===== src/rtl/ddr_arb_pkg.sv =====
// Shared types and constants for the DDR request arbiter: command type codes,
// FSM state encoding and requester id width.
package ddr_arb_pkg;

    localparam logic CMD_WT = 1'b0;
    localparam logic CMD_RD = 1'b1;

    localparam int ID_W = 1;
    typedef logic [ID_W-1:0] rq_id_t;

    typedef enum logic {
        ST_IDLE = 1'b0,
        ST_LOCK = 1'b1
    } arb_state_t;

endpackage


===== src/rtl/rd_order_fifo.sv =====
// In-order tracker of outstanding reads: each entry holds {owner id, burst_cnt}.
// Pointers carry one extra wrap bit so full and empty can be told apart.
module rd_order_fifo
    import ddr_arb_pkg::*;
#(
    parameter int DEPTH  = 4,
    parameter int BCNT_W = 6
) (
    input  logic                    clk,
    input  logic                    rstn,
    input  logic                    push,
    input  rq_id_t                  push_id,
    input  logic [BCNT_W-1:0]       push_bcnt,
    input  logic                    pop,
    output rq_id_t                  head_id,
    output logic [BCNT_W-1:0]       head_bcnt,
    output logic                    full,
    output logic                    empty,
    output logic [$clog2(DEPTH):0]  count
);
    localparam int PTR_W = $clog2(DEPTH) + 1;

    rq_id_t            id_mem   [DEPTH];
    logic [BCNT_W-1:0] bcnt_mem [DEPTH];
    logic [PTR_W-1:0]  wr_ptr, rd_ptr;

    always_ff @(posedge clk or negedge rstn) begin
        if (!rstn) begin
            wr_ptr <= '0;
            rd_ptr <= '0;
        end else begin
            if (push) wr_ptr <= wr_ptr + PTR_W'(1);
            if (pop)  rd_ptr <= rd_ptr + PTR_W'(1);
        end
    end

    always_ff @(posedge clk) begin
        if (push) begin
            id_mem[wr_ptr[PTR_W-2:0]]   <= push_id;
            bcnt_mem[wr_ptr[PTR_W-2:0]] <= push_bcnt;
        end
    end

    assign head_id   = id_mem[rd_ptr[PTR_W-2:0]];
    assign head_bcnt = bcnt_mem[rd_ptr[PTR_W-2:0]];
    assign empty     = (wr_ptr == rd_ptr);
    assign full      = (wr_ptr[PTR_W-1] != rd_ptr[PTR_W-1]) &&
                       (wr_ptr[PTR_W-2:0] == rd_ptr[PTR_W-2:0]);
    assign count     = wr_ptr - rd_ptr;

endmodule


===== src/rtl/ddr_req_arbiter.sv =====
// Two-requester arbiter sharing the DDR3 command/response FIFO port; write bursts lock the grant.
// Build option ARB_FIXED_PRIO_EN: requester 0 always wins contention instead of round-robin.
//   state   | meaning
//   ST_IDLE | grant picked each cycle among valid requesters
//   ST_LOCK | multi-beat write in progress, only the owner is forwarded
module ddr_req_arbiter
    import ddr_arb_pkg::*;
#(
    parameter int ADDR_W   = 27,
    parameter int DATA_W   = 128,
    parameter int MASK_W   = 16,
    parameter int BCNT_W   = 6,
    parameter int OT_DEPTH = 4
) (
    input  logic              clk,
    input  logic              rstn,
    input  logic              rq0_cmd_valid,
    output logic              rq0_cmd_ready,
    input  logic              rq0_cmd_type,
    input  logic [ADDR_W-1:0] rq0_cmd_addr,
    input  logic [BCNT_W-1:0] rq0_cmd_burst_cnt,
    input  logic [DATA_W-1:0] rq0_cmd_wt_data,
    input  logic [MASK_W-1:0] rq0_cmd_wt_mask,
    output logic              rq0_rsp_valid,
    input  logic              rq0_rsp_ready,
    output logic [DATA_W-1:0] rq0_rsp_data,
    input  logic              rq1_cmd_valid,
    output logic              rq1_cmd_ready,
    input  logic              rq1_cmd_type,
    input  logic [ADDR_W-1:0] rq1_cmd_addr,
    input  logic [BCNT_W-1:0] rq1_cmd_burst_cnt,
    input  logic [DATA_W-1:0] rq1_cmd_wt_data,
    input  logic [MASK_W-1:0] rq1_cmd_wt_mask,
    output logic              rq1_rsp_valid,
    input  logic              rq1_rsp_ready,
    output logic [DATA_W-1:0] rq1_rsp_data,
    output logic              io_fifo_cmd_valid,
    input  logic              io_fifo_cmd_ready,
    output logic              io_fifo_cmd_type,
    output logic [ADDR_W-1:0] io_fifo_cmd_addr,
    output logic [BCNT_W-1:0] io_fifo_cmd_burst_cnt,
    output logic [DATA_W-1:0] io_fifo_cmd_wt_data,
    output logic [MASK_W-1:0] io_fifo_cmd_wt_mask,
    input  logic              io_fifo_rsp_valid,
    output logic              io_fifo_rsp_ready,
    input  logic [DATA_W-1:0] io_fifo_rsp_data,
    output logic              err_orphan
);
    localparam int PTR_W = $clog2(OT_DEPTH) + 1;

    arb_state_t        state, state_nxt;
    rq_id_t            grant, owner, tie_winner, head_id;
    logic [BCNT_W-1:0] remain, beat_cnt, head_bcnt, sel_bcnt;
    logic              sel_valid, sel_type, cmd_hs, load_lock, dec_lock;
    logic              trk_push, trk_pop, trk_full, trk_empty, rsp_hs;
    logic [PTR_W-1:0]  trk_count;

`ifdef ARB_FIXED_PRIO_EN
    assign tie_winner = 1'b0;
`else
    rq_id_t last_grant;

    // A command finishes whenever a handshake leaves the FSM in IDLE.
    always_ff @(posedge clk or negedge rstn) begin
        if (!rstn)
            last_grant <= 1'b1;
        else if (cmd_hs && state_nxt == ST_IDLE)
            last_grant <= grant;
    end

    assign tie_winner = ~last_grant;
`endif

    always_comb begin
        grant = owner;
        if (state == ST_IDLE) begin
            if (rq0_cmd_valid && rq1_cmd_valid)
                grant = tie_winner;
            else
                grant = rq_id_t'(rq1_cmd_valid);
        end
    end

    assign sel_valid = grant ? rq1_cmd_valid     : rq0_cmd_valid;
    assign sel_type  = grant ? rq1_cmd_type      : rq0_cmd_type;
    assign sel_bcnt  = grant ? rq1_cmd_burst_cnt : rq0_cmd_burst_cnt;

    assign io_fifo_cmd_valid     = sel_valid && !(sel_type == CMD_RD && trk_full);
    assign io_fifo_cmd_type      = sel_type;
    assign io_fifo_cmd_addr      = grant ? rq1_cmd_addr    : rq0_cmd_addr;
    assign io_fifo_cmd_burst_cnt = sel_bcnt;
    assign io_fifo_cmd_wt_data   = grant ? rq1_cmd_wt_data : rq0_cmd_wt_data;
    assign io_fifo_cmd_wt_mask   = grant ? rq1_cmd_wt_mask : rq0_cmd_wt_mask;

    assign cmd_hs        = io_fifo_cmd_valid && io_fifo_cmd_ready;
    assign rq0_cmd_ready = cmd_hs && (grant == 1'b0);
    assign rq1_cmd_ready = cmd_hs && (grant == 1'b1);

    always_ff @(posedge clk or negedge rstn) begin
        if (!rstn) state <= ST_IDLE;
        else       state <= state_nxt;
    end

    always_comb begin
        state_nxt = state;
        case (state)
            ST_IDLE: if (cmd_hs && sel_type == CMD_WT && sel_bcnt != '0) state_nxt = ST_LOCK;
            ST_LOCK: if (cmd_hs && remain == BCNT_W'(1))                  state_nxt = ST_IDLE;
            default: state_nxt = ST_IDLE;
        endcase
    end

    always_comb begin
        load_lock = 1'b0;
        dec_lock  = 1'b0;
        case (state)
            ST_IDLE: load_lock = (state_nxt == ST_LOCK);
            ST_LOCK: dec_lock  = cmd_hs;
            default: ;
        endcase
    end

    always_ff @(posedge clk or negedge rstn) begin
        if (!rstn) begin
            owner  <= '0;
            remain <= '0;
        end else if (load_lock) begin
            owner  <= grant;
            remain <= sel_bcnt;
        end else if (dec_lock) begin
            remain <= remain - BCNT_W'(1);
        end
    end

    assign trk_push = cmd_hs && sel_type == CMD_RD;

    rd_order_fifo #(
        .DEPTH  (OT_DEPTH),
        .BCNT_W (BCNT_W)
    ) u_rd_order_fifo (
        .clk       (clk),
        .rstn      (rstn),
        .push      (trk_push),
        .push_id   (grant),
        .push_bcnt (sel_bcnt),
        .pop       (trk_pop),
        .head_id   (head_id),
        .head_bcnt (head_bcnt),
        .full      (trk_full),
        .empty     (trk_empty),
        .count     (trk_count)
    );

    // With nothing outstanding, beats are swallowed so the bridge never wedges.
    always_comb begin
        rq0_rsp_valid     = 1'b0;
        rq1_rsp_valid     = 1'b0;
        io_fifo_rsp_ready = io_fifo_rsp_valid;
        if (!trk_empty) begin
            if (head_id == 1'b1) begin
                rq1_rsp_valid     = io_fifo_rsp_valid;
                io_fifo_rsp_ready = rq1_rsp_ready;
            end else begin
                rq0_rsp_valid     = io_fifo_rsp_valid;
                io_fifo_rsp_ready = rq0_rsp_ready;
            end
        end
    end

    assign rq0_rsp_data = io_fifo_rsp_data;
    assign rq1_rsp_data = io_fifo_rsp_data;
    assign rsp_hs       = io_fifo_rsp_valid && io_fifo_rsp_ready && !trk_empty;
    assign trk_pop      = rsp_hs && (beat_cnt == head_bcnt);

    always_ff @(posedge clk or negedge rstn) begin
        if (!rstn) begin
            beat_cnt   <= '0;
            err_orphan <= 1'b0;
        end else begin
            if (trk_pop)
                beat_cnt <= '0;
            else if (rsp_hs)
                beat_cnt <= beat_cnt + BCNT_W'(1);
            if (io_fifo_rsp_valid && trk_empty)
                err_orphan <= 1'b1;
        end
    end

    a_trk_bound: assert property (@(posedge clk) disable iff (!rstn) trk_count <= PTR_W'(OT_DEPTH));

endmodule


===== config.mk =====
export PLATFORM = ihp-sg13g2
export DESIGN_NAME = ddr_req_arbiter
export DESIGN_NICKNAME = d
export VERILOG_FILES = /design/src/rtl/ddr_arb_pkg.sv /design/src/rtl/rd_order_fifo.sv /design/src/rtl/ddr_req_arbiter.sv
export SDC_FILE = /design/constraint.sdc
export NUM_CORES = 1
export LEC_CHECK = 0
export ABC_CLOCK_PERIOD_IN_PS = 4200
export BUFFER_PORTS_ARGS = -buffer_cell sg13g2_buf_2
export CAP_MARGIN = 10
export CORE_AREA = 24 24 293 296
export CTS_CLUSTER_SIZE = 8
export DETAILED_ROUTE_END_ITERATION = 10
export DIE_AREA = 0 0 317 320
export GPL_ROUTABILITY_DRIVEN = 1
export PLACE_DENSITY = 0.44
export SYNTH_ARGS = -nofsm -noshare
export SYNTH_HDL_FRONTEND = slang
export SYNTH_SLANG_ARGS = --single-unit
export TNS_END_PERCENT = 10

===== constraint.sdc =====
create_clock -name clk -period 4.2 [get_ports clk]
set_input_delay 0.42 -clock clk [delete_from_list [all_inputs] [get_ports clk]]
set_output_delay 0.42 -clock clk [all_outputs]
set_load 0.1 [all_outputs]

==> run_results.csv, run 1 <==
group,metric,value,unit
run_status,status,"finished, final reports clean",
logic_synthesis,netlist_area,10000,um2
detailed_routing,ant_nets,0,
power,p_switching,3.71,mW
floorplanning,coreArea,72100,um2
place,hpwl,77.1,mm
floorplanning,die_h,320,um
cts,holdBufCountCts,0,
cts,post_cts.repair.setup_buffers,0,
finish,final_common_cell,"buf_2",
detailed_routing,via_per_inst,6.17,
detailed_routing,metal2_length,32.5,mm
setup_path,critical_path.max_fanout,8,
power,internal_power,2.52,mW
timing,clock_skew,2.47,ps
power,power,6.24,mW
timing,rsz0062_at_grt,"false",
finish,syn_to_final_growth,34.0,%
cts,insertion_delay,170,ps
place,place.gp.congestion,0.744,
timing,period_needed,2660,ps
finish,layout-drive-gt1-share,55.3,%
setup_path,crit_type,"input port to primary output",
power,power_per_cell_area,465,nW/um2
power,power_frac_seq,16.6,%
finish,n_antenna_cell,0,
global_routing,antenna_found_initial,6,
detailed_routing,wl,82.4,mm
finish,nets,1501,
timing,slew_headroom,68.4,%
global_routing,grt_pass1_vias,6969,
timing,setup_viol,0,
finish,final_cell_mix,"buf_2 (549), mux2_1 (211), dfrbpq_1 (50)",
floorplanning,dieArea,101000,um2
cts,cts_resized,0,
logic_synthesis,syn_inst,684,
logic_synthesis,synth_cell_types,29,
global_routing,grt_max_degree,9,
power,p_clk_share,4.6,%
setup_path,startpoint,"rq1_cmd_valid",
setup_path,cp-start-kind,"input port",
timing,hold_viol_final,0,
cts,clkTransAtPathRegs,30,ps
hold_path,min_from,"err_orphan",
detailed_routing,drc,0,
detailed_routing,route.metal4.wl,2.42,mm
global_routing,grt_pass1_wl,98.2,mm
setup_path,critPathRequiredTime,3780,ps
timing,max_freq,0.375,GHz
timing,period_share,63.4,%
power,p_leak,3740,nW
floorplanning,rows,71,
place,portBuffers,548,
setup_path,rr_startpoint,"state",
power,pwr-share-comb,78.8,%
detailed_routing,drt_iter0_drc,395,
global_routing,globalRouteOverflowTotal,0,
timing,drv_fanout,0,
logic_synthesis,synthFlopType,"dfrbpq_1",
detailed_routing,via_count,6253,
cts,cts-root-buf,"buf_8",
timing,finalMaxSlewViolations,0,
floorplanning,initial_core_util,13.9,%
global_routing,grt_use_total,10.1,%
floorplanning,chipWidth,317,um
setup_path,arrival,2240,ps
cts,cts_tree,"built",
detailed_routing,first_pass_iters,4,
cts,clk_path_buf_depth,2,
logic_synthesis,synth-seq-cells,50,
hold_path,hold_path.class,"flop to flop",
cts,clock-sinks,50,
floorplanning,pin_count,933,
logic_synthesis,synth_area_per_cell,14.6,um2
cts,htreeDepth,3,
detailed_routing,avgRoutedWirePerCell,81.4,um
power,p_sw_share,59.5,%
detailed_routing,wl_metal3,42.3,mm
timing,finalSetupTns,0,ps
cts,cts_buffers,9,
timing,worst_pin_slew,792,ps
power,vdd_ir_drop_max,4380,uV
logic_synthesis,ys_warn_count,1,
logic_synthesis,ys_seq_area_share,24.5,%
setup_path,crit_path_end_kind,"primary output",
floorplanning,taps,0,
run,cap_violations,0,
## state kept, by name, indices dropped and copies added, names as in the netlist
signal                    count
beat_cnt                      6
err_orphan                    1
last_grant                    1
owner                         1
remain                        6
state                         1
u_rd_order_fifo.bcnt_mem     24
u_rd_order_fifo.id_mem        4
u_rd_order_fifo.rd_ptr        3
u_rd_order_fifo.wr_ptr        3
## synthesized netlist by cell type (all sizes together) (4+ instances only)
cell	n	area share (%)
xnor2	11	1.6
mux2	211	38
nand3	6	0.54
nand2	13	0.94
nor2b	4	0.36
a21oi	6	0.54
buf	298	23
nor3	8	0.80
inv	4	0.22
o21ai	14	1.3
nor2	10	0.73
and2	5	0.45
nand4	4	0.44
xor2	9	1.3
mux4	7	2.7
dfrbpq	50	24
nand2b	10	0.91
## power groups by stage
stage                     Combinational, mW  Sequential, mW  Clock, mW
after global placement                 4.92            1.04          0
after CTS                              4.94            1.04      0.292
after floorplan                        4.39            1.01          0
final                                  4.92            1.04      0.287
after global routing                   5.09            1.06      0.311
after detailed placement               4.93            1.05          0
## metal layers
metal   vias to the layer above  GRT usage [%]  part of all wire (%)
Metal1                     2728              -                     -
Metal2                     3216           17.8                    39
Metal3                      237           18.9                    51
Metal4                       72          0.908                   2.9
Metal5                        -           2.39                   6.3
## worst paths after layout
kind / endpoint / slack [ps] / cells past startpoint
max in group asynchronous: remain[0] / 3230 / 3
worst max register to register: u_rd_order_fifo.bcnt_mem[0][3] / 2100 / 7
min in group asynchronous: beat_cnt[1] / 440 / 1
worst max-delay path: io_fifo_cmd_wt_data[27] / 1540 / 9
worst min-delay path: err_orphan / 280 / 1
worst min register to register: err_orphan / 280 / 1
## cell type report
type / instances / area, um2
fillers: 5262 / 58700
multi-input cells: 331 / 5250
repair buffers: 585 / 5240
flip-flops and latches: 50 / 2450
clock buffers: 9 / 212
tie cells: 28 / 203
clock inverters: 6 / 32.7
inverters: 4 / 21.8
## worst max-delay path: stages
cell and delay (ps):
buf_2 70, nand2b_1 60, o21ai_1 280, buf_1 210, buf_1 280, buf_1 260
buf_1 250, mux2_1 210, buf_2 200
## metrics by stage
step                setup WS, ps  instances  util (%)  hold slack (ps)  instance area [um2]
global placement            1500        998      18.2              274                13200
global route                1300       1013      18.6              291                13400
CTS                         1400       1013      18.6              285                13400
detailed placement          1400        998      18.2              276                13200
finish                      1540       1013      18.6              279                13400
floorplan                   2020        711         -              262                10200
## kinds of logic (layout without fill, tap and decap cells)
group	count (synthesis)	count (layout)	share of synthesized area [%]
flip-flops	50	50	24.5
other	1	28	0.0726
AND/OR/NAND/NOR	68	68	6.19
XOR/XNOR	20	20	2.90
multiplexers	218	218	40.9
AO/OA/AOI/OAI	25	25	2.41
buffers and inverters	302	604	23.0
Power figures use the tool's default switching activity.
==> run 2, diff against run 1 <==
--- a/config.mk
+++ b/config.mk
@@ -5,15 +5,15 @@
 export SDC_FILE = /design/constraint.sdc
 export NUM_CORES = 1
 export LEC_CHECK = 0
-export ABC_CLOCK_PERIOD_IN_PS = 4200
+export ABC_CLOCK_PERIOD_IN_PS = 2600
 export BUFFER_PORTS_ARGS = -buffer_cell sg13g2_buf_2
 export CAP_MARGIN = 10
-export CORE_AREA = 24 24 293 296
+export CORE_AREA = 24 24 297 300
 export CTS_CLUSTER_SIZE = 8
 export DETAILED_ROUTE_END_ITERATION = 10
-export DIE_AREA = 0 0 317 320
+export DIE_AREA = 0 0 321 324
 export GPL_ROUTABILITY_DRIVEN = 1
-export PLACE_DENSITY = 0.44
+export PLACE_DENSITY = 0.43
 export SYNTH_ARGS = -nofsm -noshare
 export SYNTH_HDL_FRONTEND = slang
 export SYNTH_SLANG_ARGS = --single-unit
==> constraint.sdc (replaced) <==
create_clock -name clk -period 2.6 [get_ports clk]
set_input_delay 0.26 -clock clk [delete_from_list [all_inputs] [get_ports clk]]
set_output_delay 0.26 -clock clk [all_outputs]
set_load 0.1 [all_outputs]
==> run_results.csv, run 2 (synthesized netlist as in run 1, its figures left out) <==
group,metric,value,unit
cts,cts-root-buf,"buf_8",
setup_path,path_delay_family,"buffers and inverters",
detailed_routing,metal2_length,32.0,mm
cts,clk_path_buf_depth,2,
detailed_routing,first_pass_iters,4,
finish,design_area,14700,um2
floorplanning,dieArea,104000,um2
detailed_routing,via_count,6198,
power,power_per_cell_area,734,nW/um2
global_routing,antenna_found_initial,4,
setup_path,crit_path_end_kind,"primary output",
power,p_sw_share,56.6,%
detailed_routing,drc,0,
global_routing,grt_pass1_vias,6749,
setup_path,cp_slowest_cell,"buf_1",
cts,cts_tree,"built",
cts,cts_resized,0,
setup_path,arrival,1830,ps
timing,rsz0062_at_grt,"false",
finish,final_common_cell,"buf_2",
power,p_leak,3820,nW
detailed_routing,via_per_inst,5.98,
floorplanning,taps,0,
timing,clock_skew,3.18,ps
place,place.gp.congestion,0.765,
floorplanning,initial_core_util,13.5,%
floorplanning,chipWidth,321,um
cts,htreeDepth,3,
floorplanning,pin_count,933,
hold_path,hold_path.class,"flop to flop",
timing,fin_hold_ws,285,ps
detailed_routing,top_layer,"Metal5",
power,vdd_ir_drop_max,7170,uV
floorplanning,die_h,324,um
power,power,10.8,mW
finish,largest_register_ff_count,24,
finish,nets,1524,
run,cap_violations,0,
global_routing,grt_pass1_wl,94.2,mm
timing,period_share,80.4,%
timing,finalSetupTns,0,ps
cts,clkTransAtPathRegs,30,ps
finish,layout-drive-gt1-share,55.2,%
setup_path,path_cells,"nand2b_1 -> o21ai_1 -> buf_4 -> buf_1 -> buf_1 -> buf_1 -> mux2_1 -> buf_16",
run_status,status,"finished, final reports clean",
timing,max_freq,0.478,GHz
setup_path,critPathMostFrequentCell,"buf_1",
timing,slew_headroom,88.1,%
cts,cts_buffers,9,
detailed_routing,wl_metal3,40.6,mm
detailed_routing,drt_iter0_drc,354,
floorplanning,coreArea,74200,um2
global_routing,grt_use_total,9.42,%
finish,n_antenna_cell,0,
finish,fin_util,19.8,%
detailed_routing,avgRoutedWirePerCell,76.0,um
cts,clock-sinks,50,
cts,holdBufCountCts,0,
power,power_frac_seq,15.5,%
timing,finalMaxSlewViolations,0,
timing,setup_viol,0,
cts,post_cts.repair.setup_buffers,0,
setup_path,critical_path_buf_inv_count,5,
setup_path,cp-start-kind,"flop",
setup_path,crit_type,"flop to primary output",
timing,period_needed,2090,ps
global_routing,globalRouteOverflowTotal,0,
power,internal_power,4.69,mW
timing,drv_fanout,0,
timing,worst_pin_slew,298,ps
power,p_switching,6.11,mW
setup_path,critical_path.max_fanout,8,
place,hpwl,73.7,mm
finish,syn_to_final_growth,47.1,%
place,placed_area,14500,um2
setup_path,critPathRequiredTime,2340,ps
detailed_routing,wl,78.7,mm
power,pwr-share-comb,80.2,%
detailed_routing,route.metal4.wl,1.81,mm
detailed_routing,ant_nets,0,
global_routing,grt_max_degree,9,
cts,insertion_delay,170,ps
place,portBuffers,548,
power,p_clk_share,4.3,%
floorplanning,rows,72,
timing,hold_viol_final,0,
setup_path,slowest_delay,270,ps
finish,final_cell_mix,"buf_2 (524), mux2_1 (211), dfrbpq_1 (50)",
-- run 2: changes by cell type in the layout (fill, tap and decap cells not counted) --
cell and delta:
buf_16 +29, buf_2 -25, buf_1 +11, buf_4 +6, buf_8 +2
-- run 2: cell type report --
type                    count  area (um2)
inverters                   4        21.8
repair buffers            608        6540
clock buffers               9         212
clock inverters             6        32.7
multi-input cells         331        5250
flip-flops and latches     50        2450
tie cells                  28         203
fillers                  5340       59500
-- run 2: worst register-to-register path, delay by kind of cell, from the launching register on --
family        cells  stage delay (ps)
simple gates      3              630
flops             1              210
buf+inv           1              230
mux               2              520
xor+xnor          1              110
-- run 2: layer usage --
layer   vias up  track usage, %
Metal5        -            1.91
Metal4       75           0.511
Metal1     2774               -
Metal3      199            17.8
Metal2     3150            17.2
-- run 2: power by group through the flow --
stage	Clock, mW	Sequential [mW]	Combinational (mW)
5_1_grt	0.503	1.70	8.94
6_report	0.465	1.67	8.67
3_3_place_gp	0	1.68	8.68
2_1_floorplan	0	1.62	7.09
3_5_place_dp	0	1.68	8.68
4_1_cts	0.478	1.68	8.69
-- run 2: worst paths after layout --
| check | slack (ps) | end | cells past startpoint | startpoint |
|---|---|---|---|---|
| setup reg to reg | 790 | u_rd_order_fifo.rd_ptr[2] | 7 | u_rd_order_fifo.rd_ptr[0] |
| min in group asynchronous | 310 | beat_cnt[0] | 1 | rstn |
| setup / recovery | 510 | io_fifo_cmd_wt_data[23] | 8 | state |
| hold reg to reg | 290 | u_rd_order_fifo.wr_ptr[2] | 1 | u_rd_order_fifo.wr_ptr[2] |
| hold / removal | 290 | u_rd_order_fifo.wr_ptr[2] | 1 | u_rd_order_fifo.wr_ptr[2] |
| max in group asynchronous | 1760 | remain[1] | 3 | rstn |
-- run 2: through the flow --
stage,instances,worst slack (ps)
finish,1036,509
global route,1036,329
CTS,1036,430
detailed placement,1021,512
global placement,1021,520
floorplan,711,725
==> run 3, diff against run 2 <==
--- a/config.mk
+++ b/config.mk
@@ -5,15 +5,16 @@
 export SDC_FILE = /design/constraint.sdc
 export NUM_CORES = 1
 export LEC_CHECK = 0
-export ABC_CLOCK_PERIOD_IN_PS = 2600
+export ABC_AREA = 1
+export ABC_CLOCK_PERIOD_IN_PS = 1800
 export BUFFER_PORTS_ARGS = -buffer_cell sg13g2_buf_2
 export CAP_MARGIN = 10
-export CORE_AREA = 24 24 297 300
+export CORE_AREA = 24 24 293 296
 export CTS_CLUSTER_SIZE = 8
 export DETAILED_ROUTE_END_ITERATION = 10
-export DIE_AREA = 0 0 321 324
+export DIE_AREA = 0 0 317 320
 export GPL_ROUTABILITY_DRIVEN = 1
-export PLACE_DENSITY = 0.43
+export PLACE_DENSITY = 0.45
 export SYNTH_ARGS = -nofsm -noshare
 export SYNTH_HDL_FRONTEND = slang
 export SYNTH_SLANG_ARGS = --single-unit
==> constraint.sdc (replaced) <==
create_clock -name clk -period 1.8 [get_ports clk]
set_input_delay 0.18 -clock clk [delete_from_list [all_inputs] [get_ports clk]]
set_output_delay 0.18 -clock clk [all_outputs]
set_load 0.1 [all_outputs]
==> run_results.csv, run 3 <==
group,metric,value,unit
logic_synthesis,synth.area.top_cells,"mux2_1 (30%), dfrbpq_1 (24%), buf_1 (20%)",
timing,max_freq,0.590,GHz
timing,worst_pin_slew,328,ps
global_routing,grt_use_total,9.75,%
global_routing,grt_pass1_vias,7344,
logic_synthesis,syn_inst,806,
cts,clock-sinks,50,
run_status,status,"finished, final reports clean",
timing,setup_viol,0,
global_routing,grt_max_degree,9,
global_routing,grt_pass1_wl,96.8,mm
floorplanning,dieArea,101000,um2
timing,hold_viol_final,0,
cts,cts_tree,"built",
setup_path,cp-start-kind,"flop",
timing,fin_hold_ws,206,ps
logic_synthesis,netlist_area,10300,um2
timing,rsz0062_at_grt,"true",
logic_synthesis,synthFlopType,"dfrbpq_1",
place,place.gp.congestion,0.792,
detailed_routing,via_count,6672,
floorplanning,rows,71,
finish,syn_to_final_growth,100,%
setup_path,critical_path.max_fanout,8,
cts,cts_buffers,9,
detailed_routing,first_pass_iters,5,
detailed_routing,drt_iter0_drc,300,
cts,insertion_delay,180,ps
cts,holdBufCountCts,0,
hold_path,hold_path.class,"input port to flop",
detailed_routing,wl_metal3,36.7,mm
timing,drv_fanout,0,
logic_synthesis,yosysMostFrequentCell,"buf_1",
place,dp_slack,130,ps
cts,cts-root-buf,"buf_8",
power,vdd_ir_drop_max,9570,uV
detailed_routing,avgRoutedWirePerCell,66.9,um
logic_synthesis,synth_top_cells_by_count,"buf_1 (277), mux2_1 (171), nand2_1 (64), nor2_1 (53), dfrbpq_1 (50)",
detailed_routing,route.metal4.wl,2.68,mm
detailed_routing,via_per_inst,5.65,
setup_path,arrival,1520,ps
cts,clkTransAtPathRegs,30,ps
floorplanning,die_h,320,um
power,power_per_cell_area,818,nW/um2
finish,largest_register_ff_count,24,
floorplanning,chipWidth,317,um
cts,clk_path_buf_depth,2,
global_routing,antenna_found_initial,3,
finish,final.fill_count,4820,
finish,final_cell_mix,"buf_2 (382), buf_16 (172), mux2_1 (166)",
logic_synthesis,ys_seq_area_share,23.9,%
timing,period_needed,1700,ps
logic_synthesis,synth_cell_types,26,
power,p_leak,3500,nW
timing,slew_headroom,86.9,%
place,portBuffers,548,
logic_synthesis,synth_area_per_cell,12.7,um2
timing,period_share,94.2,%
logic_synthesis,ys_warn_count,1,
detailed_routing,drc,0,
detailed_routing,ant_nets,0,
detailed_routing,metal2_length,37.3,mm
timing,setup_ws,104,ps
finish,final_common_cell,"buf_2",
setup_path,critPathRequiredTime,1620,ps
floorplanning,taps,0,
floorplanning,coreArea,72100,um2
floorplanning,pin_count,933,
logic_synthesis,synth-seq-cells,50,
timing,finalMaxSlewViolations,0,
global_routing,globalRouteOverflowTotal,0,
timing,clock_skew,5.16,ps
cts,htreeDepth,3,
setup_path,startpoint,"state",
hold_path,min_from,"io_fifo_rsp_valid",
setup_path,rr_startpoint,"state",
finish,layout-drive-gt1-share,52.4,%
logic_synthesis,yosysTopAreaCell,"mux2_1",
floorplanning,initial_core_util,14.2,%
run,cap_violations,0,
detailed_routing,wl,78.9,mm
setup_path,crit_type,"flop to primary output",
setup_path,crit_path_end_kind,"primary output",
finish,nets,1664,
logic_synthesis,synthDominantCellAreaShare,30.2,%
place,hpwl,74.6,mm
[run 3: cell count changes in the layout (fill, tap and decap cells not counted), sizes merged, moves of 12 or more]
cell / change
a21oi: +12
inv: +33
nand3: +19
nor2: +47
nand2: +64
mux2: -40
[run 3: cells by family after synthesis]
family,Yosys count,share of synthesized area (%)
AND/OR/NAND/NOR,198,15.9
XOR/XNOR,20,2.83
AO/OA/AOI/OAI,45,4.05
flip-flops,50,23.9
buffers and inverters,321,23.1
multiplexers,171,30.2
other,1,0.0707
[run 3: repair_timing]
action	CTS	global route
pin swaps	1	0
setup buffers	3	0
setup endpoints to repair	35	29
gates resized for setup	1	7
[run 3: cell type report]
type | instances | area [um2] | share of cell area (%)
Clock inverter | 6 | 32.7 | 0.159
Sequential cell | 50 | 2450 | 11.9
Antenna cell | 4 | 21.8 | 0.106
Clock buffer | 9 | 212 | 1.03
Multi-Input combinational cell | 434 | 5470 | 26.6
Tie cell | 28 | 203 | 0.989
Timing Repair Buffer | 612 | 12000 | 58.2
Inverter | 37 | 207 | 1.01
[run 3: path summary, 6_finish.rpt]
path,slack (ps),end,cells after the start
max,100,io_fifo_cmd_wt_data[56],8
max in group asynchronous,1040,remain[1],3
min in group asynchronous,260,err_orphan,1
min,210,err_orphan,3
min reg2reg,280,err_orphan,1
max reg2reg,120,owner,12
[run 3: power by group]
group | switching [mW] | internal, mW
Combinational | 7.31 | 6.43
Sequential | 0.211 | 2.20
Clock | 0.288 | 0.378
[run 3: critical path: stages (launching register included)]
cell and delay (ps):
dfrbpq_2 220, nand2_2 120, nand2_2 110, buf_2 140, buf_4 150, buf_8 100
buf_2 150, mux2_1 230, buf_16 110
[run 3: per-layer routing]
layer / vias to the layer above / part of all wire (%) / GRT usage [%]
Metal1: 3128 / - / -
Metal2: 3344 / 47 / 20.7
Metal3: 150 / 47 / 16.6
Metal4: 50 / 3.4 / 1.15
Metal5: - / 2.7 / 0.971
[run 3: per-stage QoR]
stage | std cells | setup TNS, ps | power, mW | cell area (um2) | utilization, %
floorplan | 833 | -381 | 10.5 | 10500 | -
global placement | 1158 | 0 | 16.1 | 20200 | 28.0
detailed placement | 1158 | 0 | 16.1 | 20200 | 28.0
CTS | 1176 | 0 | 16.9 | 20500 | 28.4
global route | 1177 | -144 | 17.4 | 20500 | 28.5
finish | 1180 | 0 | 16.8 | 20600 | 28.5
